The PDK used here is ASAP7 with modified .lib files: the timing, capacitance and power values were changed, while the .lef, .gds and wire RC files are unchanged. All results below are for the modified .lib, and differ from what the original PDK gives.

--- config.mk ---
export PLATFORM = asap7
export DESIGN_NAME = bcd_serial_addsub_flat
export DESIGN_NICKNAME = d
export VERILOG_FILES = /design/src/rtl/bcd_pkg.sv /design/src/rtl/bcd_serial_addsub_if.sv /design/src/rtl/bcd_digit_step.sv /design/src/rtl/bcd_serial_addsub.sv /design/src/flat_wrapper.sv
export SDC_FILE = /design/constraint.sdc
export NUM_CORES = 1
export LEC_CHECK = 0
export BUFFER_PORTS_ARGS = -buffer_cell BUFx2_ASAP7_75t_R
export CORE_ASPECT_RATIO = 0.7
export CORE_MARGIN = 1
export CORE_UTILIZATION = 51
export CORNER = TC
export DETAILED_ROUTE_END_ITERATION = 6
export PLACE_DENSITY = 0.8
export SLEW_MARGIN = 20
export SYNTH_ARGS = -nofsm -noshare
export SYNTH_HDL_FRONTEND = slang
export SYNTH_SLANG_ARGS = --single-unit
export TC_NLDM_LIB_FILES = /design/modified/asap7sc7p5t_AO_RVT_TT_nldm_211120.lib /design/modified/asap7sc7p5t_INVBUF_RVT_TT_nldm_220122.lib /design/modified/asap7sc7p5t_OA_RVT_TT_nldm_211120.lib /design/modified/asap7sc7p5t_SIMPLE_RVT_TT_nldm_211120.lib /design/modified/asap7sc7p5t_SEQ_RVT_TT_nldm_220123.lib
--- constraint.sdc ---
# times in ps, capacitances in fF
create_clock -name clk -period 565 [get_ports clk]
set_input_delay 169.5 -clock clk [delete_from_list [all_inputs] [get_ports clk]]
set_output_delay 169.5 -clock clk [all_outputs]
set_load 5 [all_outputs]
--- src/rtl/bcd_pkg.sv ---
// Shared types and constants for the digit-serial BCD adder/subtractor.
// BCD_ADJ is the +6 correction applied when a digit sum passes BCD_MAX.
package bcd_pkg;

  typedef logic [3:0] bcd_digit_t;

  localparam bcd_digit_t BCD_MAX = 4'd9;
  localparam bcd_digit_t BCD_ADJ = 4'd6;

  typedef enum logic [1:0] {
    IDLE = 2'd0,
    RUN  = 2'd1,
    DONE = 2'd2
  } state_e;

endpackage

--- src/rtl/bcd_serial_addsub_if.sv ---
// Operand/result handshake bundle for bcd_serial_addsub.
// master = operand producer and result consumer, slave = the adder.
interface bcd_serial_addsub_if #(
  parameter int NDIGITS = 3
);

  logic                   in_valid;
  logic                   in_ready;
  logic [4*NDIGITS-1:0]   a;
  logic [4*NDIGITS-1:0]   b;
  logic                   cin;
  logic                   sub;
  logic                   out_valid;
  logic                   out_ready;
  logic [4*NDIGITS-1:0]   result;
  logic                   cout;
  logic                   err;

  modport master (
    output in_valid, a, b, cin, sub, out_ready,
    input  in_ready, out_valid, result, cout, err
  );

  modport slave (
    input  in_valid, a, b, cin, sub, out_ready,
    output in_ready, out_valid, result, cout, err
  );

endinterface

--- src/rtl/bcd_digit_step.sv ---
// Combinational single-digit BCD add cell with optional nine's complement of b.
// With BCD_INVALID_CHECK_EN defined it also flags raw operand digits above 9.
module bcd_digit_step
  import bcd_pkg::*;
(
  input  bcd_digit_t a,
  input  bcd_digit_t b,
  input  logic       cin,
  input  logic       sub,
  output bcd_digit_t digit,
  output logic       cout
`ifdef BCD_INVALID_CHECK_EN
  ,
  output logic       invalid
`endif
);

  bcd_digit_t b_eff;
  logic [4:0] sum;

  always_comb begin
    b_eff = sub ? (BCD_MAX - b) : b;
    sum   = {1'b0, a} + {1'b0, b_eff} + {4'd0, cin};
    // The +6 correction only needs the low nibble; the carry comes from the compare.
    if (sum > {1'b0, BCD_MAX}) begin
      digit = sum[3:0] + BCD_ADJ;
      cout  = 1'b1;
    end else begin
      digit = sum[3:0];
      cout  = 1'b0;
    end
  end

`ifdef BCD_INVALID_CHECK_EN
  assign invalid = (a > BCD_MAX) || (b > BCD_MAX);
`endif

endmodule

--- src/rtl/bcd_serial_addsub.sv ---
// Digit-serial BCD add/subtract, one digit per clock LSD first; result held until accepted.
// Optional BCD_INVALID_CHECK_EN adds a sticky non-BCD digit flag on err.
module bcd_serial_addsub
  import bcd_pkg::*;
#(
  parameter int NDIGITS = 3
)(
  input  logic               clk,
  input  logic               rst_n,
  bcd_serial_addsub_if.slave bus
);

  localparam int W  = 4 * NDIGITS;
  localparam int IW = (NDIGITS > 1) ? $clog2(NDIGITS) : 1;
  localparam logic [IW-1:0] LAST_IDX = IW'(NDIGITS - 1);

  state_e         state_q, state_d;
  logic [W-1:0]   a_q, a_d;
  logic [W-1:0]   b_q, b_d;
  logic [W-1:0]   result_q, result_d;
  logic [IW-1:0]  idx_q, idx_d;
  logic           carry_q, carry_d;
  logic           cout_q, cout_d;
  logic           sub_q, sub_d;
  logic           err_q, err_d;

  bcd_digit_t     step_digit;
  logic           step_carry;
  logic           step_invalid;

  // Operands shift right each digit, so the cell always reads the low nibble.
  bcd_digit_step u_step (
    .a     (a_q[3:0]),
    .b     (b_q[3:0]),
    .cin   (carry_q),
    .sub   (sub_q),
    .digit (step_digit),
    .cout  (step_carry)
`ifdef BCD_INVALID_CHECK_EN
    ,
    .invalid (step_invalid)
`endif
  );

`ifndef BCD_INVALID_CHECK_EN
  assign step_invalid = 1'b0;
`endif

  always_comb begin
    state_d  = state_q;
    a_d      = a_q;
    b_d      = b_q;
    result_d = result_q;
    idx_d    = idx_q;
    carry_d  = carry_q;
    cout_d   = cout_q;
    sub_d    = sub_q;
    err_d    = err_q;

    unique case (state_q)
      IDLE: begin
        if (bus.in_valid) begin
          a_d      = bus.a;
          b_d      = bus.b;
          carry_d  = bus.cin;
          sub_d    = bus.sub;
          idx_d    = '0;
          result_d = '0;
          cout_d   = 1'b0;
          err_d    = 1'b0;
          state_d  = RUN;
        end
      end
      RUN: begin
        result_d[4*idx_q +: 4] = step_digit;
        carry_d = step_carry;
        a_d     = a_q >> 4;
        b_d     = b_q >> 4;
        idx_d   = idx_q + 1'b1;
        err_d   = err_q | step_invalid;
        if (idx_q == LAST_IDX) begin
          cout_d  = step_carry;
          state_d = DONE;
        end
      end
      DONE: begin
        if (bus.out_ready) begin
          err_d   = 1'b0;
          state_d = IDLE;
        end
      end
      default: state_d = IDLE;
    endcase
  end

  always_ff @(posedge clk or negedge rst_n) begin
    if (!rst_n) begin
      state_q  <= IDLE;
      a_q      <= '0;
      b_q      <= '0;
      result_q <= '0;
      idx_q    <= '0;
      carry_q  <= 1'b0;
      cout_q   <= 1'b0;
      sub_q    <= 1'b0;
      err_q    <= 1'b0;
    end else begin
      state_q  <= state_d;
      a_q      <= a_d;
      b_q      <= b_d;
      result_q <= result_d;
      idx_q    <= idx_d;
      carry_q  <= carry_d;
      cout_q   <= cout_d;
      sub_q    <= sub_d;
      err_q    <= err_d;
    end
  end

  assign bus.in_ready  = (state_q == IDLE);
  assign bus.out_valid = (state_q == DONE);
  assign bus.result    = result_q;
  assign bus.cout      = cout_q;
`ifdef BCD_INVALID_CHECK_EN
  assign bus.err       = err_q;
`else
  assign bus.err       = 1'b0;
`endif

endmodule

--- src/flat_wrapper.sv ---
// flat-port wrapper written by rule: the top's interface ports become plain ports
module bcd_serial_addsub_flat import bcd_pkg::*;
#(
  parameter int NDIGITS = 3
)
  (clk, rst_n, bus_in_valid, bus_a, bus_b, bus_cin, bus_sub, bus_out_ready, bus_in_ready, bus_out_valid, bus_result, bus_cout, bus_err);
  bcd_serial_addsub_if #(.NDIGITS(NDIGITS)) bus_i ();
  input  logic clk;
  input  logic rst_n;
  input wire logic [$bits(bus_i.in_valid)-1:0] bus_in_valid;
  input wire logic [$bits(bus_i.a)-1:0] bus_a;
  input wire logic [$bits(bus_i.b)-1:0] bus_b;
  input wire logic [$bits(bus_i.cin)-1:0] bus_cin;
  input wire logic [$bits(bus_i.sub)-1:0] bus_sub;
  input wire logic [$bits(bus_i.out_ready)-1:0] bus_out_ready;
  output wire logic [$bits(bus_i.in_ready)-1:0] bus_in_ready;
  output wire logic [$bits(bus_i.out_valid)-1:0] bus_out_valid;
  output wire logic [$bits(bus_i.result)-1:0] bus_result;
  output wire logic [$bits(bus_i.cout)-1:0] bus_cout;
  output wire logic [$bits(bus_i.err)-1:0] bus_err;
  assign bus_i.in_valid = bus_in_valid;
  assign bus_i.a = bus_a;
  assign bus_i.b = bus_b;
  assign bus_i.cin = bus_cin;
  assign bus_i.sub = bus_sub;
  assign bus_i.out_ready = bus_out_ready;
  assign bus_in_ready = bus_i.in_ready;
  assign bus_out_valid = bus_i.out_valid;
  assign bus_result = bus_i.result;
  assign bus_cout = bus_i.cout;
  assign bus_err = bus_i.err;
  bcd_serial_addsub #(.NDIGITS(NDIGITS)) u_core (.clk(clk), .rst_n(rst_n), .bus(bus_i));
endmodule
--- asap7_excerpts/config.mk ---
# Some lines of asap7/config.mk
# A value set with ?= is a default, which the design's own settings replace.
export DONT_USE_CELLS          = *x1p*_ASAP7* *xp*_ASAP7*
export DONT_USE_CELLS          += SDF* ICG*
export PLACE_DENSITY ?= 0.60
export MIN_ROUTING_LAYER       ?= M2
export MIN_CLK_ROUTING_LAYER   ?= M4
export MAX_ROUTING_LAYER       ?= M7
--- asap7_excerpts/tech.lef ---
# Some lines of asap7/lef/asap7_tech_1x_201209.lef
LAYER M1
  TYPE ROUTING ;
  DIRECTION VERTICAL ;
  PITCH 0.036 ;
  WIDTH 0.018 ;
END M1
LAYER M2
  TYPE ROUTING ;
  DIRECTION HORIZONTAL ;
  WIDTH 0.018 ;
  PITCH 0.045 0.036 ;
END M2
LAYER M3
  TYPE ROUTING ;
  DIRECTION VERTICAL ;
  PITCH 0.036 ;
  WIDTH 0.018 ;
END M3
LAYER M4
  TYPE ROUTING ;
  DIRECTION HORIZONTAL ;
  PITCH 0.048 ;
  WIDTH 0.024 ;
END M4
LAYER M5
  TYPE ROUTING ;
  DIRECTION VERTICAL ;
  PITCH 0.048 ;
  WIDTH 0.024 ;
END M5
LAYER M6
  TYPE ROUTING ;
  DIRECTION HORIZONTAL ;
  PITCH 0.064 ;
  WIDTH 0.032 ;
END M6
LAYER M7
  TYPE ROUTING ;
  DIRECTION VERTICAL ;
  PITCH 0.064 ;
  WIDTH 0.032 ;
  TYPE ROUTING ;
  DIRECTION VERTICAL ;
END M7
# Some lines of asap7/lef/asap7sc7p5t_28_R_1x_220121a.lef
SITE asap7sc7p5t
  CLASS CORE ;
  SIZE 0.054 BY 0.270 ;
END asap7sc7p5t
--- asap7_excerpts/setRC.tcl ---
# Some lines of asap7/setRC.tcl
# Resistance in kohm and capacitance in fF, per um of wire. Final timing uses extracted values instead.
set_layer_rc -layer M2 -resistance 4.62311E-02 -capacitance 1.84542E-01
set_layer_rc -layer M3 -resistance 3.63251E-02 -capacitance 1.53955E-01
set_layer_rc -layer M4 -resistance 2.03083E-02 -capacitance 1.89434E-01
set_layer_rc -layer M5 -resistance 1.93005E-02 -capacitance 1.71593E-01
set_layer_rc -layer M6 -resistance 1.18619E-02 -capacitance 1.76146E-01
set_layer_rc -layer M7 -resistance 1.25311E-02 -capacitance 1.47030E-01
set_wire_rc -signal -resistance 3.23151E-02 -capacitance 1.73323E-01
set_wire_rc -clock -resistance 5.13971E-02 -capacitance 1.44549E-01
--- asap7_excerpts/modified/cells.lib ---
/* Modified .lib (not the original ASAP7 values) */
/* Excerpt of the modified library that the flow read. It holds, for a selection of cell families,
   the type with the most total area after synthesis of run 1. Some cells of the worst setup path
   after synthesis of run 1 are included. Some of that path's arcs have their delay table, with only
   the index points near the path's slews and loads. Of an arc's conditions, only those that set its
   delay on the path are kept. Further tables are examples, with their first few index points only.
   All files have the units and conditions of the first. Other cells, attributes and tables are
   omitted. */
/* /design/modified/asap7sc7p5t_AO_RVT_TT_nldm_211120.lib (modified) */
library (asap7sc7p5t_AO_RVT_TT_nldm_211120) {
  delay_model : table_lookup;
  capacitive_load_unit (1,ff);
  leakage_power_unit : "1pW";
  time_unit : "1ps";
  voltage_unit : "1V";
  nom_voltage : 0.7;
  lu_table_template (delay_template_7x7_x1) {
    variable_1 : input_net_transition;
    variable_2 : total_output_net_capacitance;
  }
  power_lut_template (power_template_7x7_x1) {
    variable_1 : input_transition_time;
    variable_2 : total_output_net_capacitance;
  }
  cell (AO21x1_ASAP7_75t_R) {
    area : 0.08748;
    pin (Y) {
      direction : output;
      function : "(A1 * A2) + (B)";
      timing () {
        related_pin : "B";
        timing_sense : positive_unate;
        timing_type : combinational;
        when : "(!A1 * A2)";
        cell_fall (delay_template_7x7_x1) {
          index_1 ("10, 20, 40");
          index_2 ("0.72, 1.44, 2.88");
          values ( \
            "22.0584, 25.1099, 30.3734", \
            "24.6174, 27.6486, 32.9208", \
            "28.9417, 32.0751, 37.433" \
          );
        }
      }
    }
    pin (A1) {
      direction : input;
      capacitance : 0.633868;
      rise_capacitance : 0.633868;
      fall_capacitance : 0.624126;
    }
    pin (A2) {
      direction : input;
      capacitance : 0.649823;
      rise_capacitance : 0.649823;
      fall_capacitance : 0.649355;
    }
    pin (B) {
      direction : input;
      capacitance : 0.65064;
      rise_capacitance : 0.643541;
      fall_capacitance : 0.65064;
    }
  }
  cell (AOI21x1_ASAP7_75t_R) {
    area : 0.11664;
    leakage_power () {
      value : 148.542;
    }
    pin (Y) {
      direction : output;
      function : "(!A1 * !B) + (!A2 * !B)";
      internal_power () {
        related_pin : "B";
        when : "(!A1 * !A2)";
        rise_power (power_template_7x7_x1) {
          index_1 ("5, 10, 20");
          index_2 ("0.36, 0.72, 1.44");
          values ( \
            "0.180096, 0.182899, 0.186318", \
            "0.176018, 0.179503, 0.182656", \
            "0.175832, 0.175788, 0.176882" \
          );
        }
      }
    }
    pin (A1) {
      direction : input;
      capacitance : 1.26827;
      rise_capacitance : 1.25267;
      fall_capacitance : 1.26827;
    }
    pin (A2) {
      direction : input;
      capacitance : 1.09815;
      rise_capacitance : 1.09815;
      fall_capacitance : 1.09721;
    }
    pin (B) {
      direction : input;
      capacitance : 1.29318;
      rise_capacitance : 1.29318;
      fall_capacitance : 1.29094;
    }
  }
}
/* /design/modified/asap7sc7p5t_INVBUF_RVT_TT_nldm_220122.lib (modified) */
library (asap7sc7p5t_INVBUF_RVT_TT_nldm_211120) {
  lu_table_template (delay_template_7x7_x1) {
    variable_1 : input_net_transition;
    variable_2 : total_output_net_capacitance;
  }
  cell (BUFx6f_ASAP7_75t_R) {
    area : 0.1458;
    leakage_power () {
      value : 622.093;
    }
    pin (Y) {
      direction : output;
      function : "A";
      timing () {
        related_pin : "A";
        timing_sense : positive_unate;
        timing_type : combinational;
        cell_rise (delay_template_7x7_x1) {
          index_1 ("5, 10, 20");
          index_2 ("2.88, 5.76, 11.52");
          values ( \
            "24.0898, 28.0611, 35.0352", \
            "26.9286, 30.8917, 37.8758", \
            "32.3498, 36.2968, 43.2519" \
          );
        }
      }
    }
    pin (A) {
      direction : input;
      capacitance : 1.84039;
      rise_capacitance : 1.83859;
      fall_capacitance : 1.84039;
    }
  }
  cell (INVx1_ASAP7_75t_R) {
    area : 0.04374;
    leakage_power () {
      value : 82.3657;
    }
    pin (Y) {
      direction : output;
      function : "!A";
      timing () {
        related_pin : "A";
        timing_sense : negative_unate;
        timing_type : combinational;
        cell_fall (delay_template_7x7_x1) {
          index_1 ("80, 160");
          index_2 ("1.44, 2.88");
          values ( \
            "41.5063, 58.094", \
            "54.6681, 77.6396" \
          );
        }
      }
    }
    pin (A) {
      direction : input;
      capacitance : 0.619928;
      rise_capacitance : 0.619928;
      fall_capacitance : 0.619647;
    }
  }
}
/* /design/modified/asap7sc7p5t_OA_RVT_TT_nldm_211120.lib (modified) */
library (asap7sc7p5t_OA_RVT_TT_nldm_211120) {
  lu_table_template (delay_template_7x7_x1) {
    variable_1 : input_net_transition;
    variable_2 : total_output_net_capacitance;
  }
  power_lut_template (power_template_7x7_x1) {
    variable_1 : input_transition_time;
    variable_2 : total_output_net_capacitance;
  }
  cell (OA211x2_ASAP7_75t_R) {
    area : 0.11664;
    leakage_power () {
      value : 224.993;
    }
    pin (Y) {
      direction : output;
      function : "(A1 * B * C) + (A2 * B * C)";
      internal_power () {
        related_pin : "C";
        when : "(!A1 * A2 * B)";
        rise_power (power_template_7x7_x1) {
          index_1 ("5, 10");
          index_2 ("1.44, 2.88");
          values ( \
            "0.1861, 0.192213", \
            "0.184151, 0.190401" \
          );
        }
      }
    }
    pin (A1) {
      direction : input;
      capacitance : 0.536901;
      rise_capacitance : 0.531435;
      fall_capacitance : 0.536901;
    }
    pin (A2) {
      direction : input;
      capacitance : 0.568599;
      rise_capacitance : 0.568316;
      fall_capacitance : 0.568599;
    }
    pin (B) {
      direction : input;
      capacitance : 0.433193;
      rise_capacitance : 0.433193;
      fall_capacitance : 0.426304;
    }
    pin (C) {
      direction : input;
      capacitance : 0.444899;
      rise_capacitance : 0.444899;
      fall_capacitance : 0.435442;
    }
  }
  cell (OAI22x1_ASAP7_75t_R) {
    area : 0.1458;
    pin (Y) {
      direction : output;
      function : "(!A1 * !A2) + (!B1 * !B2)";
      timing () {
        related_pin : "B2";
        timing_sense : negative_unate;
        timing_type : combinational;
        when : "(A1 * A2 * !B1)";
        cell_rise (delay_template_7x7_x1) {
          index_1 ("20, 40, 80");
          index_2 ("0.72, 1.44, 2.88");
          values ( \
            "21.8142, 25.561, 32.8191", \
            "28.3915, 33.1974, 41.5057", \
            "37.4809, 43.7614, 54.8287" \
          );
        }
      }
    }
    pin (A1) {
      direction : input;
      capacitance : 1.1773;
      rise_capacitance : 1.15964;
      fall_capacitance : 1.1773;
    }
    pin (A2) {
      direction : input;
      capacitance : 1.32902;
      rise_capacitance : 1.32902;
      fall_capacitance : 1.32692;
    }
    pin (B1) {
      direction : input;
      capacitance : 1.07662;
      rise_capacitance : 1.07478;
      fall_capacitance : 1.07662;
    }
    pin (B2) {
      direction : input;
      capacitance : 1.23397;
      rise_capacitance : 1.23397;
      fall_capacitance : 1.21693;
    }
  }
}
/* /design/modified/asap7sc7p5t_SIMPLE_RVT_TT_nldm_211120.lib (modified) */
library (asap7sc7p5t_SIMPLE_RVT_TT_nldm_211120) {
  lu_table_template (delay_template_7x7_x1) {
    variable_1 : input_net_transition;
    variable_2 : total_output_net_capacitance;
  }
  cell (AND2x2_ASAP7_75t_R) {
    area : 0.08748;
    leakage_power () {
      value : 116.833;
    }
    pin (Y) {
      direction : output;
      function : "(A * B)";
      timing () {
        related_pin : "A";
        timing_sense : positive_unate;
        timing_type : combinational;
        cell_rise (delay_template_7x7_x1) {
          index_1 ("5, 10");
          index_2 ("1.44, 2.88");
          values ( \
            "19.6216, 23.2398", \
            "20.8447, 24.452" \
          );
        }
      }
    }
    pin (A) {
      direction : input;
      capacitance : 0.695989;
      rise_capacitance : 0.695989;
      fall_capacitance : 0.676948;
    }
    pin (B) {
      direction : input;
      capacitance : 0.757904;
      rise_capacitance : 0.757476;
      fall_capacitance : 0.757904;
    }
  }
  cell (FAx1_ASAP7_75t_R) {
    area : 0.20412;
    leakage_power () {
      value : 337.381;
    }
    pin (CON) {
      direction : output;
      function : "(!A * !B) + (!A * !CI) + (!B * !CI)";
      timing () {
        related_pin : "CI";
        timing_sense : negative_unate;
        timing_type : combinational;
        when : "(!A * B)";
        cell_rise (delay_template_7x7_x1) {
          index_1 ("5, 10, 20, 40");
          index_2 ("1.44, 2.88, 5.76");
          values ( \
            "23.8716, 35.0643, 57.2351", \
            "25.36, 36.5619, 58.9408", \
            "28.4031, 39.5897, 61.9291", \
            "34.8722, 46.0641, 68.2624" \
          );
        }
      }
    }
    pin (SN) {
      direction : output;
      function : "(A * B * !CI) + (A * !B * CI) + (!A * B * CI) + (!A * !B * !CI)";
    }
    pin (A) {
      direction : input;
      capacitance : 1.97312;
      rise_capacitance : 1.96915;
      fall_capacitance : 1.97312;
    }
    pin (B) {
      direction : input;
      capacitance : 2.15645;
      rise_capacitance : 2.15553;
      fall_capacitance : 2.15645;
    }
    pin (CI) {
      direction : input;
      capacitance : 1.61402;
      rise_capacitance : 1.61168;
      fall_capacitance : 1.61402;
    }
  }
  cell (NAND2x1_ASAP7_75t_R) {
    area : 0.08748;
    leakage_power () {
      value : 115.869;
    }
    pin (Y) {
      direction : output;
      function : "(!A) + (!B)";
      timing () {
        related_pin : "A";
        timing_sense : negative_unate;
        timing_type : combinational;
        cell_fall (delay_template_7x7_x1) {
          index_1 ("40, 80");
          index_2 ("0.72, 1.44, 2.88");
          values ( \
            "12.8257, 15.8198, 20.8619", \
            "15.7966, 19.8975, 26.3502" \
          );
        }
      }
    }
    pin (A) {
      direction : input;
      capacitance : 1.19812;
      rise_capacitance : 1.19812;
      fall_capacitance : 1.1543;
    }
    pin (B) {
      direction : input;
      capacitance : 1.1983;
      rise_capacitance : 1.1965;
      fall_capacitance : 1.1983;
    }
  }
  cell (NOR2x1_ASAP7_75t_R) {
    area : 0.08748;
    leakage_power () {
      value : 103.399;
    }
    pin (Y) {
      direction : output;
      function : "(!A * !B)";
      timing () {
        related_pin : "A";
        timing_sense : negative_unate;
        timing_type : combinational;
        cell_rise (delay_template_7x7_x1) {
          index_1 ("5, 10");
          index_2 ("0.72, 1.44");
          values ( \
            "10.2557, 13.356", \
            "11.9173, 15.042" \
          );
        }
      }
    }
    pin (A) {
      direction : input;
      capacitance : 1.01137;
      rise_capacitance : 0.97338;
      fall_capacitance : 1.01137;
    }
    pin (B) {
      direction : input;
      capacitance : 1.02735;
      rise_capacitance : 1.02735;
      fall_capacitance : 1.02486;
    }
  }
  cell (OR3x1_ASAP7_75t_R) {
    area : 0.08748;
    leakage_power () {
      value : 72.1141;
    }
    pin (Y) {
      direction : output;
      function : "(A) + (B) + (C)";
      timing () {
        related_pin : "A";
        timing_sense : positive_unate;
        timing_type : combinational;
        cell_rise (delay_template_7x7_x1) {
          index_1 ("5, 10");
          index_2 ("0.72, 1.44, 2.88");
          values ( \
            "18.4935, 22.7473, 30.8312", \
            "20.8228, 25.0685, 33.1651" \
          );
        }
      }
    }
    pin (A) {
      direction : input;
      capacitance : 0.763047;
      rise_capacitance : 0.763047;
      fall_capacitance : 0.760341;
    }
    pin (B) {
      direction : input;
      capacitance : 0.71345;
      rise_capacitance : 0.698848;
      fall_capacitance : 0.71345;
    }
    pin (C) {
      direction : input;
      capacitance : 0.713819;
      rise_capacitance : 0.697855;
      fall_capacitance : 0.713819;
    }
  }
  cell (TIEHIx1_ASAP7_75t_R) {
    area : 0.04374;
    leakage_power () {
      value : 1.40293;
    }
    pin (H) {
      direction : output;
      function : "1";
    }
  }
  cell (XNOR2x2_ASAP7_75t_R) {
    area : 0.16038;
    leakage_power () {
      value : 196.326;
    }
    pin (Y) {
      direction : output;
      function : "(A * B) + (!A * !B)";
      timing () {
        related_pin : "B";
        timing_sense : negative_unate;
        timing_type : combinational;
        when : "!A";
        cell_fall (delay_template_7x7_x1) {
          index_1 ("40, 80, 160, 320");
          index_2 ("1.44, 2.88");
          values ( \
            "54.8103, 59.5423", \
            "62.1284, 66.8262", \
            "72.4114, 77.1268", \
            "86.4586, 91.1314" \
          );
        }
      }
    }
    pin (A) {
      direction : input;
      capacitance : 1.17691;
      rise_capacitance : 1.17176;
      fall_capacitance : 1.17691;
    }
    pin (B) {
      direction : input;
      capacitance : 1.13782;
      rise_capacitance : 1.13782;
      fall_capacitance : 1.01128;
    }
  }
}
/* /design/modified/asap7sc7p5t_SEQ_RVT_TT_nldm_220123.lib (modified) */
library (asap7sc7p5t_SEQ_RVT_TT_nldm_220123) {
  lu_table_template (delay_template_7x7) {
    variable_1 : input_net_transition;
    variable_2 : total_output_net_capacitance;
  }
  power_lut_template (passive_power_template_7x1) {
    variable_1 : input_transition_time;
  }
  cell (DFFASRHQNx1_ASAP7_75t_R) {
    area : 0.37908;
    leakage_power () {
      value : 375.122;
    }
    pin (QN) {
      direction : output;
      function : "IQN";
      timing () {
        related_pin : "CLK";
        timing_sense : non_unate;
        timing_type : rising_edge;
        cell_rise (delay_template_7x7) {
          index_1 ("5, 10, 20");
          index_2 ("5.76, 11.52");
          values ( \
            "117.872, 154.047", \
            "120.449, 156.624", \
            "125.454, 161.659" \
          );
        }
      }
    }
    pin (CLK) {
      direction : input;
      capacitance : 0.675833;
      rise_capacitance : 0.675833;
      fall_capacitance : 0.6732;
      internal_power () {
        when : "(!D * !RESETN * !SETN * !QN)";
        rise_power (passive_power_template_7x1) {
          index_1 ("5, 10");
          values ( \
            "0.250993, 0.248262" \
          );
        }
      }
    }
    pin (D) {
      direction : input;
      capacitance : 0.820051;
      rise_capacitance : 0.820051;
      fall_capacitance : 0.815782;
    }
    pin (RESETN) {
      direction : input;
      capacitance : 1.08009;
      rise_capacitance : 1.08009;
      fall_capacitance : 1.07649;
    }
    pin (SETN) {
      direction : input;
      capacitance : 1.576;
      rise_capacitance : 1.57277;
      fall_capacitance : 1.576;
    }
    ff (IQN,IQNN) {
      clear : "!SETN";
      clocked_on : "CLK";
      next_state : "!D";
      preset : "!RESETN";
    }
  }
}
The following results are with the modified .lib, not the original.
# The excerpt's cells in the synthesized netlist of run 1
[synth_cell_usage] cell_type="DFFASRHQNx1" count=43 total_area_um2=16.300
[synth_cell_usage] cell_type="AOI21x1" count=18 total_area_um2=2.100
[synth_cell_usage] cell_type="OA211x2" count=18 total_area_um2=2.100
[synth_cell_usage] cell_type="NAND2x1" count=20 total_area_um2=1.750
[synth_cell_usage] cell_type="INVx1" count=37 total_area_um2=1.618
[synth_cell_usage] cell_type="OAI22x1" count=8 total_area_um2=1.166
[synth_cell_usage] cell_type="AO21x1" count=12 total_area_um2=1.050
[synth_cell_usage] cell_type="FAx1" count=3 total_area_um2=0.612
[synth_cell_usage] cell_type="NOR2x1" count=7 total_area_um2=0.612
[synth_cell_usage] cell_type="OR3x1" count=6 total_area_um2=0.525
[synth_cell_usage] cell_type="XNOR2x2" count=3 total_area_um2=0.481
[synth_cell_usage] cell_type="AND2x2" count=5 total_area_um2=0.437
[synth_cell_usage] cell_type="BUFx6f" count=3 total_area_um2=0.437
[synth_cell_usage] cell_type="TIEHIx1" count=1 total_area_um2=0.044
[synth_cell_usage] cell_type="other types (17)" count=49 total_area_um2=5.336
[synth_cell_usage] cell_type="all cells" count=233 total_area_um2=34.569

# Worst setup path after synthesis of run 1, arc by arc
# Ideal clock, no wire load.
[synth_path_start] kind="register to register" launch_clk_at_ps=0.0
[synth_path_arcs] cell_type="DFFASRHQNx1" arc="CLK -> QN" edges="rise -> rise" input_transition_ps=0.0 load_cap_fF=7.04 arc_delay_ps=123.3 t_out_ps=123.3
[synth_path_arcs] cell_type="XNOR2x2" arc="B -> Y" edges="rise -> fall" input_transition_ps=109.9 load_cap_fF=1.61 arc_delay_ps=66.5 t_out_ps=189.8
[synth_path_arcs] cell_type="FAx1" arc="CI -> CON" edges="fall -> rise" input_transition_ps=18.8 load_cap_fF=3.43 arc_delay_ps=43.5 t_out_ps=233.3
[synth_path_arcs] cell_type="INVx1" arc="A -> Y" edges="rise -> fall" input_transition_ps=82.5 load_cap_fF=1.86 arc_delay_ps=46.8 t_out_ps=280.2
[synth_path_arcs] cell_type="OA21x2" arc="A2 -> Y" edges="fall -> fall" input_transition_ps=53.2 load_cap_fF=0.65 arc_delay_ps=45.4 t_out_ps=325.5
[synth_path_arcs] cell_type="AO21x1" arc="B -> Y" edges="fall -> fall" input_transition_ps=13.0 load_cap_fF=0.59 arc_delay_ps=22.3 t_out_ps=347.8
[synth_path_arcs] cell_type="AO221x1" arc="B1 -> Y" edges="fall -> fall" input_transition_ps=10.6 load_cap_fF=1.61 arc_delay_ps=32.6 t_out_ps=380.4
[synth_path_arcs] cell_type="FAx1" arc="CI -> CON" edges="fall -> rise" input_transition_ps=19.4 load_cap_fF=3.48 arc_delay_ps=44.0 t_out_ps=424.4
[synth_path_arcs] cell_type="FAx1" arc="CON -> SN" edges="rise -> fall" input_transition_ps=81.8 load_cap_fF=2.06 arc_delay_ps=34.6 t_out_ps=459.0
[synth_path_arcs] cell_type="INVx1" arc="A -> Y" edges="fall -> rise" input_transition_ps=54.2 load_cap_fF=3.08 arc_delay_ps=57.5 t_out_ps=516.5
[synth_path_arcs] cell_type="NAND2x1" arc="A -> Y" edges="rise -> fall" input_transition_ps=68.8 load_cap_fF=0.64 arc_delay_ps=14.6 t_out_ps=531.1
[synth_path_arcs] cell_type="OA21x2" arc="A2 -> Y" edges="fall -> fall" input_transition_ps=19.7 load_cap_fF=3.75 arc_delay_ps=43.1 t_out_ps=574.1
[synth_path_arcs] cell_type="OAI22x1" arc="B2 -> Y" edges="fall -> rise" input_transition_ps=24.5 load_cap_fF=0.82 arc_delay_ps=23.9 t_out_ps=598.0
[synth_capture] arrival_ps=598.0 required_ps=527.8 setup_slack_ps=-70.2

The following results are with the modified .lib, not the original.
==> out/metrics.csv, run 1 <==
stage;metric;value;unit
status;status;finished, violations left;
status;failing checks;negative setup slack;
route;DR pass1 iterations;3;
place;RD Place Congestion;0.575;
timing;final setup violation count;10;
route;Remaining DRCs;0;
floorplan;DIE AREA;105;µm²
synth;adder-cell share of the synthesized area;1.77;%
timing;Rel. slew slack;37.7;%
timing;Final Max Tran Viols;0;
route;Via Count;2380;
synth;sequential share of the synthesized area;47.2;%
floorplan;I/O Pins;46;
cells_and_area;leading cell type in the layout, fill and taps excluded;BUFx2;
floorplan;Die H;8.89;µm
timing;Max Clk Rate;1680;MHz
global_routing;number of global-route vias before repair;2280;
cells_and_area;share of layout cells above drive strength 1;33.1;%
timing;PnR worst setup slack;-29.5;ps
global_routing;GR Util All Layers;7.42;%
global_routing;grt total ovfl;0;
cts;clock tree buffer depth;2;
synth;area leader, netlist;DFFASRHQNx1;
floorplan;starting density of the core;52.4;%
cts;CTS root buffer;BUFx2;
worst_setup_path;crit end category;register;
worst_setup_path;Worst EP required;652;ps
route;Vias/cell;6.33;
cells_and_area;diode count;0;
cts;CTS tree;done;
cells_and_area;commonest non-fill, non-tap cells in the layout;48 x BUFx2, 43 x DFFASRHQNx1, 43 x TIEHIx1, 35 x INVx1, 20 x NAND2x1;
synth;Avg Synthesized Cell Area;0.148;µm²
worst_setup_path;arrival time worst endpoint;682;ps
cts;CTS sink cnt;43;
synth;synth unique cells;31;
synth;xor and xnor area share after synthesis;1.86;%
floorplan;placement row count;25;
place;DP HPWL;466;µm
timing;final hold vios;0;
route;WL M3;273;µm
timing;RSZ-0062 raised after global routing;yes;
global_routing;first-pass GRT wire length;987;µm
cts;Worst-path clk slew;96;ps
route;Routed WL per cell;1.59;µm
synth;fraction of registers with async set/reset;100;%
cells_and_area;nets;358;
worst_setup_path;worst reg-to-reg setup slack;-30;ps
timing;worst clock skew;14.7;ps
worst_setup_path;Crit Path Category;reg -> reg;
worst_setup_path;FF-to-FF path depth;11;
synth;synthesized instance count;233;
cells_and_area;Fillers;363;
route;M4 Wirelength;75;µm
cts;CTS Buf Count;5;
floorplan;Die W;11.8;µm
synth;warnings from Yosys;1;
synth;register bit total from synthesis;43;
place;Post-Place Setup Slack;-8.38;ps
synth;largest family of logic cells by synthesized area;compound AO/OA/AOI/OAI gates;
global_routing;largest net degree at the start of global routing;33;
route;Detail Route Antenna Nets;0;
flow_run;max_cap viols;0;
timing;final worst path period need;595;ps
worst_hold_path;Min-Delay Path Class;in -> async;
route;M2 wire length;220;µm
timing;Worst Max-Slew Pin Slew;199;ps
route;starting DRC count in detailed routing;70;
timing;Tcrit/Tclk final;105;%
cells_and_area;footprint of the multi-input gates;15.2;µm²
synth;Synth Flop Type;DFFASRHQNx1;
cts;H-tree levels;2;
route;Routed WL;599;µm
cells_and_area;Area Overhead vs Synth;20.2;%
worst_setup_path;reg2reg start;u_core.b_q[0]$_DFFE_PN0P_;
synth;Yosys top cell area share;47.2;%
worst_setup_path;startpoint types;register;
synth;largest cells by area after synthesis;DFFASRHQNx1 47%, AOI21x1 6.1%, OA211x2 6.1%;
cts;worst skew pair latency;117;ps
synth;Synth Cell Area;34.6;µm²
worst_setup_path;CP max FO;5;
cts;CTS Hold Bufs;0;
floorplan;core region area;66.0;µm²
synth;simple-gate area share of the yosys netlist;12.9;%
cells_and_area;Register Area;16.3;µm²
place;port bufs;44;
synth;Compound-Gate Fraction of Synth Area;27.4;%
worst_setup_path;Reg-to-Reg End;u_core.bus.result[11]$_DFFE_PN0P_;
==> cell type report <==
class                      instances  area share [%]
tie                               44            4.63
clock buffer                       5           0.877
clock inverter                     3           0.772
sequential                        43            39.2
inverter                          38            4.21
timing repair buffer              55            10.2
tap                               50            3.51
multi-input combinational        138            36.6
==> kinds of logic after synthesis <==
family | after synthesis
fa+ha+maj | 3
flops | 43
buf+inv | 50
xor+xnor | 4
simple gates | 49
other cells | 2
compound gates | 82
==> flip-flops by register name, indices dropped and copies added (netlist names) <==
signal / flops
u_core.a_q: 12
u_core.idx_q: 2
u_core.bus.cout: 1
u_core.b_q: 12
u_core.sub_q: 1
u_core.carry_q: 1
u_core.state_q: 2
u_core.bus.result: 12
==> cells in the mapped netlist, drive strengths merged (4+ instances only) <==
library cell / n
OA21: 10
BUF: 12
AO32: 9
AOI21: 18
OAI21: 4
DFFASRHQN: 43
NAND2: 21
AO21: 12
NOR2: 7
OR3: 6
AND2: 5
OA211: 18
AND3: 4
INV: 38
OAI22: 8
==> worst max-delay path by stage <==
| stage | start | end | slack (ps) | depth (start not counted) |
|---|---|---|---|---|
| CTS | u_core.sub_q$_DFFE_PN0P_ | u_core.bus.result[11]$_DFFE_PN0P_ | -35 | 11 |
| detailed placement | u_core.b_q[0]$_DFFE_PN0P_ | u_core.bus.result[11]$_DFFE_PN0P_ | -8 | 11 |
| finish | u_core.b_q[0]$_DFFE_PN0P_ | u_core.bus.result[11]$_DFFE_PN0P_ | -30 | 11 |
| floorplan | u_core.sub_q$_DFFE_PN0P_ | u_core.bus.result[11]$_DFFE_PN0P_ | -46 | 11 |
| global placement | u_core.b_q[0]$_DFFE_PN0P_ | u_core.bus.result[11]$_DFFE_PN0P_ | 4 | 11 |
| global route | u_core.b_q[0]$_DFFE_PN0P_ | u_core.bus.result[11]$_DFFE_PN0P_ | -50 | 11 |
==> critical path: stages (launching register included) <==
cell and delay, ps:
DFFASRHQNx1 122, XNOR2x2 59, FAx1 34, INVx2 31
OA21x2 41, AO21x1 24, AO221x1 33, FAx1 88
INVx2 52, NAND2x1 14, OA21x2 41, OAI22x1 24
==> metrics by stage <==
step | hold WS, ps | setup TNS [ps] | util [%] | area (µm²) | instances
finish | 41.3 | -176 | 63.0 | 41.6 | 376
global route | 41.5 | -389 | 63.0 | 41.6 | 376
CTS | 45.4 | -228 | 62.6 | 41.3 | 373
detailed placement | 84.9 | -24.3 | 61.5 | 40.6 | 365
global placement | 84.3 | 0 | 61.5 | 40.6 | 365
floorplan | 81.5 | -365 | - | 36.4 | 275
==> metal layers <==
layer | GRT usage (%) | vias up | share of wire, %
M7 | 0 | - | 0
M3 | 13.5 | 138 | 46
M1 | - | 928 | -
M5 | 3.22 | 0 | 5.0
M2 | 16.8 | 1279 | 37
M4 | 3.06 | 35 | 13
M6 | 0 | 0 | 0
==> what timing repair did <==
action                                  in CTS  in global routing
setup buffers                                0                  3
pin swaps                                    6                  3
endpoints found under the setup margin      10                 13
resized for setup                            1                  0
Power of run 1 is not shown: default switching activity piles up to over one toggle a cycle in this logic, so the estimate is an artifact.
==> run 2: changes to the inputs <==
--- a/config.mk
+++ b/config.mk
@@ -12,6 +12,7 @@
 export CORNER = TC
 export DETAILED_ROUTE_END_ITERATION = 6
 export PLACE_DENSITY = 0.8
+export SKIP_CTS_REPAIR_TIMING = 1
 export SLEW_MARGIN = 20
 export SYNTH_ARGS = -nofsm -noshare
 export SYNTH_HDL_FRONTEND = slang
The following results are with the modified .lib, not the original.
==> out/metrics.csv, run 2 (synthesis results as in run 1) <==
stage;metric;value;unit
status;status;finished, violations left;
status;failing checks;negative setup slack;
timing;final setup violation count;10;
worst_setup_path;startpoint types;register;
route;DR pass1 iterations;3;
floorplan;Die W;11.8;µm
worst_setup_path;worst path cell trace;XNOR2x2 > FAx1 > INVx2 > OA21x2 > AO21x1 > AO221x1 > FAx1 > INVx2 > NAND2x1 > OA21x2 > OAI22x1;
route;Vias/cell;6.35;
cells_and_area;diode count;0;
route;Routed WL per cell;1.60;µm
global_routing;number of global-route vias before repair;2281;
timing;worst clock skew;14.6;ps
cells_and_area;footprint of the multi-input gates;15.2;µm²
route;WL M3;274;µm
place;RD Place Congestion;0.575;
worst_hold_path;Min-Delay Path Class;in -> async;
timing;final hold slack;41.2;ps
route;Routed WL;602;µm
cts;CTS sink cnt;43;
floorplan;starting density of the core;52.4;%
place;port bufs;44;
worst_setup_path;Slowest cell on crit path;DFFASRHQNx1;
cells_and_area;nets;358;
cells_and_area;Area Overhead vs Synth;20.3;%
timing;Max Clk Rate;1670;MHz
floorplan;I/O Pins;46;
timing;final hold vios;0;
route;Remaining DRCs;0;
route;Detail Route Antenna Nets;0;
global_routing;largest net degree at the start of global routing;33;
worst_setup_path;Worst EP required;653;ps
route;Via Count;2388;
cells_and_area;leading cell type in the layout, fill and taps excluded;BUFx2;
floorplan;core region area;66.0;µm²
route;starting DRC count in detailed routing;76;
global_routing;first-pass GRT wire length;987;µm
flow_run;max_cap viols;0;
worst_setup_path;arrival time worst endpoint;688;ps
worst_setup_path;CP max FO;5;
worst_setup_path;biggest cell delay along the critical path;122;ps
cts;clock tree buffer depth;2;
worst_setup_path;Crit Path Category;reg -> reg;
cts;CTS tree;done;
cts;worst skew pair latency;117;ps
cells_and_area;post-layout util;63.0;%
timing;Rel. slew slack;37.8;%
timing;Final Max Tran Viols;0;
route;M4 Wirelength;76;µm
cts;CTS root buffer;BUFx2;
route;top layer in use;M5;
cts;H-tree levels;2;
floorplan;Die H;8.89;µm
cells_and_area;commonest non-fill, non-tap cells in the layout;48 x BUFx2, 43 x DFFASRHQNx1, 43 x TIEHIx1, 34 x INVx1, 20 x NAND2x1;
floorplan;DIE AREA;105;µm²
timing;RSZ-0062 raised after global routing;yes;
cells_and_area;Register Area;16.3;µm²
floorplan;placement row count;25;
worst_setup_path;crit end category;register;
cts;CTS Buf Count;5;
cells_and_area;Fillers;364;
global_routing;grt total ovfl;0;
route;M2 wire length;220;µm
cts;Worst-path clk slew;96;ps
place;DP HPWL;466;µm
cells_and_area;share of layout cells above drive strength 1;33.4;%
timing;Worst Max-Slew Pin Slew;199;ps
timing;final worst path period need;600;ps
global_routing;GR Util All Layers;7.42;%
timing;PnR worst setup slack;-34.6;ps
timing;Tcrit/Tclk final;106;%
run 2: per-layer routing:
layer  global-route usage (%)  up-vias
M1                          -      928
M2                       16.8     1282
M3                       13.5      143
M4                       3.06       35
M5                       3.22        0
M6                          0        0
M7                          0        -
run 2: layout make-up:
| class | count | share of cell area, % |
|---|---|---|
| clock inverter | 3 | 0.771 |
| timing repair buffer | 55 | 10.2 |
| sequential | 43 | 39.2 |
| tap | 50 | 3.51 |
| tie | 44 | 4.63 |
| inverter | 38 | 4.24 |
| multi-input combinational | 138 | 36.6 |
| clock buffer | 5 | 0.877 |
run 2: critical path: cells and delay by family, from the launching register on:
kind	cells	cell delay, ps
compound gates	5	167
xor+xnor	1	59
fa+ha+maj	2	122
buf+inv	2	84
flops	1	122
simple gates	1	14
run 2: worst paths after layout:
path	start	end	slack [ps]	depth (start not counted)
hold / removal	rst_n	u_core.bus.result[10]$_DFFE_PN0P_	41	1
hold reg to reg	u_core.b_q[7]$_DFFE_PN0P_	u_core.b_q[7]$_DFFE_PN0P_	80	1
setup reg to reg	u_core.b_q[0]$_DFFE_PN0P_	u_core.bus.result[11]$_DFFE_PN0P_	-35	11
min in group clk	bus_sub	u_core.sub_q$_DFFE_PN0P_	58	2
setup / recovery	u_core.b_q[0]$_DFFE_PN0P_	u_core.bus.result[11]$_DFFE_PN0P_	-35	11
max in group asynchronous	rst_n	u_core.a_q[2]$_DFFE_PN0P_	360	2
run 2: stage by stage:
stage               worst slack [ps]  instances  area [µm²]  setup TNS, ps
finish                         -34.6        376        41.6           -212
global route                   -54.3        376        41.6           -405
CTS                            -36.3        373        41.3           -237
detailed placement             -8.38        365        40.6          -24.3
global placement                4.46        365        40.6              0
floorplan                      -45.6        275        36.4           -365
Power of run 2 is left out for the same reason.
==> run 3: changes to the inputs <==
--- a/config.mk
+++ b/config.mk
@@ -8,13 +8,14 @@
 export BUFFER_PORTS_ARGS = -buffer_cell BUFx2_ASAP7_75t_R
 export CORE_ASPECT_RATIO = 0.7
 export CORE_MARGIN = 1
-export CORE_UTILIZATION = 51
+export CORE_UTILIZATION = 57
 export CORNER = TC
 export DETAILED_ROUTE_END_ITERATION = 6
-export PLACE_DENSITY = 0.8
+export PLACE_DENSITY = 0.84
 export SKIP_CTS_REPAIR_TIMING = 1
 export SLEW_MARGIN = 20
 export SYNTH_ARGS = -nofsm -noshare
 export SYNTH_HDL_FRONTEND = slang
 export SYNTH_SLANG_ARGS = --single-unit
 export TC_NLDM_LIB_FILES = /design/modified/asap7sc7p5t_AO_RVT_TT_nldm_211120.lib /design/modified/asap7sc7p5t_INVBUF_RVT_TT_nldm_220122.lib /design/modified/asap7sc7p5t_OA_RVT_TT_nldm_211120.lib /design/modified/asap7sc7p5t_SIMPLE_RVT_TT_nldm_211120.lib /design/modified/asap7sc7p5t_SEQ_RVT_TT_nldm_220123.lib
+export TNS_END_PERCENT = 30
==> constraint.sdc (replaced) <==
# times in ps, capacitances in fF
create_clock -name clk -period 630 [get_ports clk]
set_input_delay 189 -clock clk [delete_from_list [all_inputs] [get_ports clk]]
set_output_delay 189 -clock clk [all_outputs]
set_load 5 [all_outputs]
The following results are with the modified .lib, not the original.
==> out/metrics.csv, run 3 (synthesis results as in run 1) <==
stage;metric;value;unit
timing;Worst Max-Slew Pin Slew;219;ps
timing;Max Clk Rate;1650;MHz
worst_setup_path;critical path's top delay family;compound AO/OA/AOI/OAI gates;
timing;worst clock skew;17.1;ps
worst_setup_path;startpoint types;register;
floorplan;starting density of the core;60.3;%
global_routing;grt total ovfl;0;
cells_and_area;post-layout util;72.3;%
global_routing;number of global-route vias before repair;2288;
floorplan;DIE AREA;96.3;µm²
status;status;finished clean;
floorplan;I/O Pins;46;
floorplan;placement row count;23;
global_routing;largest net degree at the start of global routing;33;
route;Remaining DRCs;0;
global_routing;first-pass GRT wire length;1020;µm
cts;CTS tree;done;
cts;worst skew pair latency;120;ps
route;M2 wire length;229;µm
place;port bufs;44;
cells_and_area;diode count;0;
route;top layer in use;M5;
worst_setup_path;Worst EP required;716;ps
worst_setup_path;Crit Path Category;reg -> reg;
worst_hold_path;Min-Delay Path Class;in -> async;
worst_setup_path;worst path cell trace;XNOR2x2 > FAx1 > INVx2 > OA21x2 > AO21x1 > AO221x1 > FAx1 > INVx2 > NAND2x1 > OA21x2 > OAI22x1;
timing;RSZ-0062 raised after global routing;yes;
route;Routed WL;627;µm
place;RD Place Congestion;0.576;
cts;CTS root buffer;BUFx2;
timing;Final Max Tran Viols;0;
cts;H-tree levels;2;
place;DP HPWL;500;µm
floorplan;core region area;57.3;µm²
timing;final setup violation count;0;
floorplan;Die W;11.3;µm
worst_setup_path;arrival time worst endpoint;694;ps
cells_and_area;nets;354;
worst_setup_path;CP max FO;5;
route;M4 Wirelength;96;µm
timing;Tcrit/Tclk final;96.5;%
cells_and_area;commonest non-fill, non-tap cells in the layout;48 x BUFx2, 43 x DFFASRHQNx1, 43 x TIEHIx1, 34 x INVx1, 20 x NAND2x1;
cts;CTS Buf Count;5;
cells_and_area;Register Area;16.3;µm²
worst_setup_path;Slowest cell on crit path;DFFASRHQNx1;
flow_run;max_cap viols;0;
route;Vias/cell;6.66;
timing;final worst path period need;608;ps
timing;final hold vios;0;
cts;CTS sink cnt;43;
cts;clock tree buffer depth;2;
cells_and_area;share of layout cells above drive strength 1;32.3;%
global_routing;GR Util All Layers;8.53;%
route;Via Count;2452;
timing;Rel. slew slack;31.6;%
route;WL M3;270;µm
cells_and_area;leading cell type in the layout, fill and taps excluded;BUFx2;
cells_and_area;footprint of the multi-input gates;15.2;µm²
floorplan;Die H;8.52;µm
worst_setup_path;WP buf/inv;2;
worst_setup_path;crit end category;register;
route;Detail Route Antenna Nets;0;
worst_setup_path;CP startpoint;u_core.b_q[0]$_DFFE_PN0P_;
cts;Worst-path clk slew;101;ps
cells_and_area;Area Overhead vs Synth;20.0;%
route;starting DRC count in detailed routing;122;
worst_setup_path;biggest cell delay along the critical path;126;ps
route;Routed WL per cell;1.70;µm
route;DR pass1 iterations;3;
worst_setup_path;reg2reg start;u_core.b_q[0]$_DFFE_PN0P_;
cells_and_area;Fillers;295;
==> run 3: cell types whose count changed in the layout (fill, tap and decap cells not counted) <==
cell / change
CKINVDCx5p33: +2
INVx5: -2
BUFx6f: -1
BUFx3: -3
AO221x1: +1
AO221x2: -1
==> run 3: cell type report <==
cell class                 instances  share of cell area (%)
clock buffer                       5                   0.879
tie                               44                    4.64
clock inverter                     3                    1.83
timing repair buffer              51                    9.24
inverter                          38                    4.25
sequential                        43                    39.3
multi-input combinational        138                    36.6
tap                               46                    3.23
==> run 3: per-layer routing <==
metal  global-route usage [%]  vias up
M1                          -      920
M2                       21.6     1297
M3                       14.4      199
M4                       3.85       36
M5                       2.53        0
M6                          0        0
M7                          0        -
==> run 3: worst paths after layout <==
kind / end / slack, ps / cells past startpoint
setup / recovery: u_core.bus.result[11]$_DFFE_PN0P_ / 22 / 11
hold / removal: u_core.a_q[8]$_DFFE_PN0P_ / 71 / 1
setup reg to reg: u_core.bus.result[11]$_DFFE_PN0P_ / 22 / 11
hold reg to reg: u_core.b_q[7]$_DFFE_PN0P_ / 81 / 1
max in group asynchronous: u_core.b_q[6]$_DFFE_PN0P_ / 384 / 2
min in group clk: u_core.b_q[8]$_DFFE_PN0P_ / 72 / 2
==> run 3: per-stage QoR <==
step | cells | setup WS (ps) | setup TNS (ps) | area (µm²) | hold slack, ps
after global routing | 368 | -0.247 | -0.247 | 41.5 | 65.3
after detailed placement | 360 | 44.8 | 0 | 40.3 | 84.9
after CTS | 368 | 11.1 | 0 | 41.5 | 71.1
after global placement | 360 | 55.5 | 0 | 40.3 | 84.2
after floorplan | 275 | 5.99 | 0 | 36.4 | 81.5
final | 368 | 22.3 | 0 | 41.5 | 71.1
Power of run 3 is left out for the same reason.
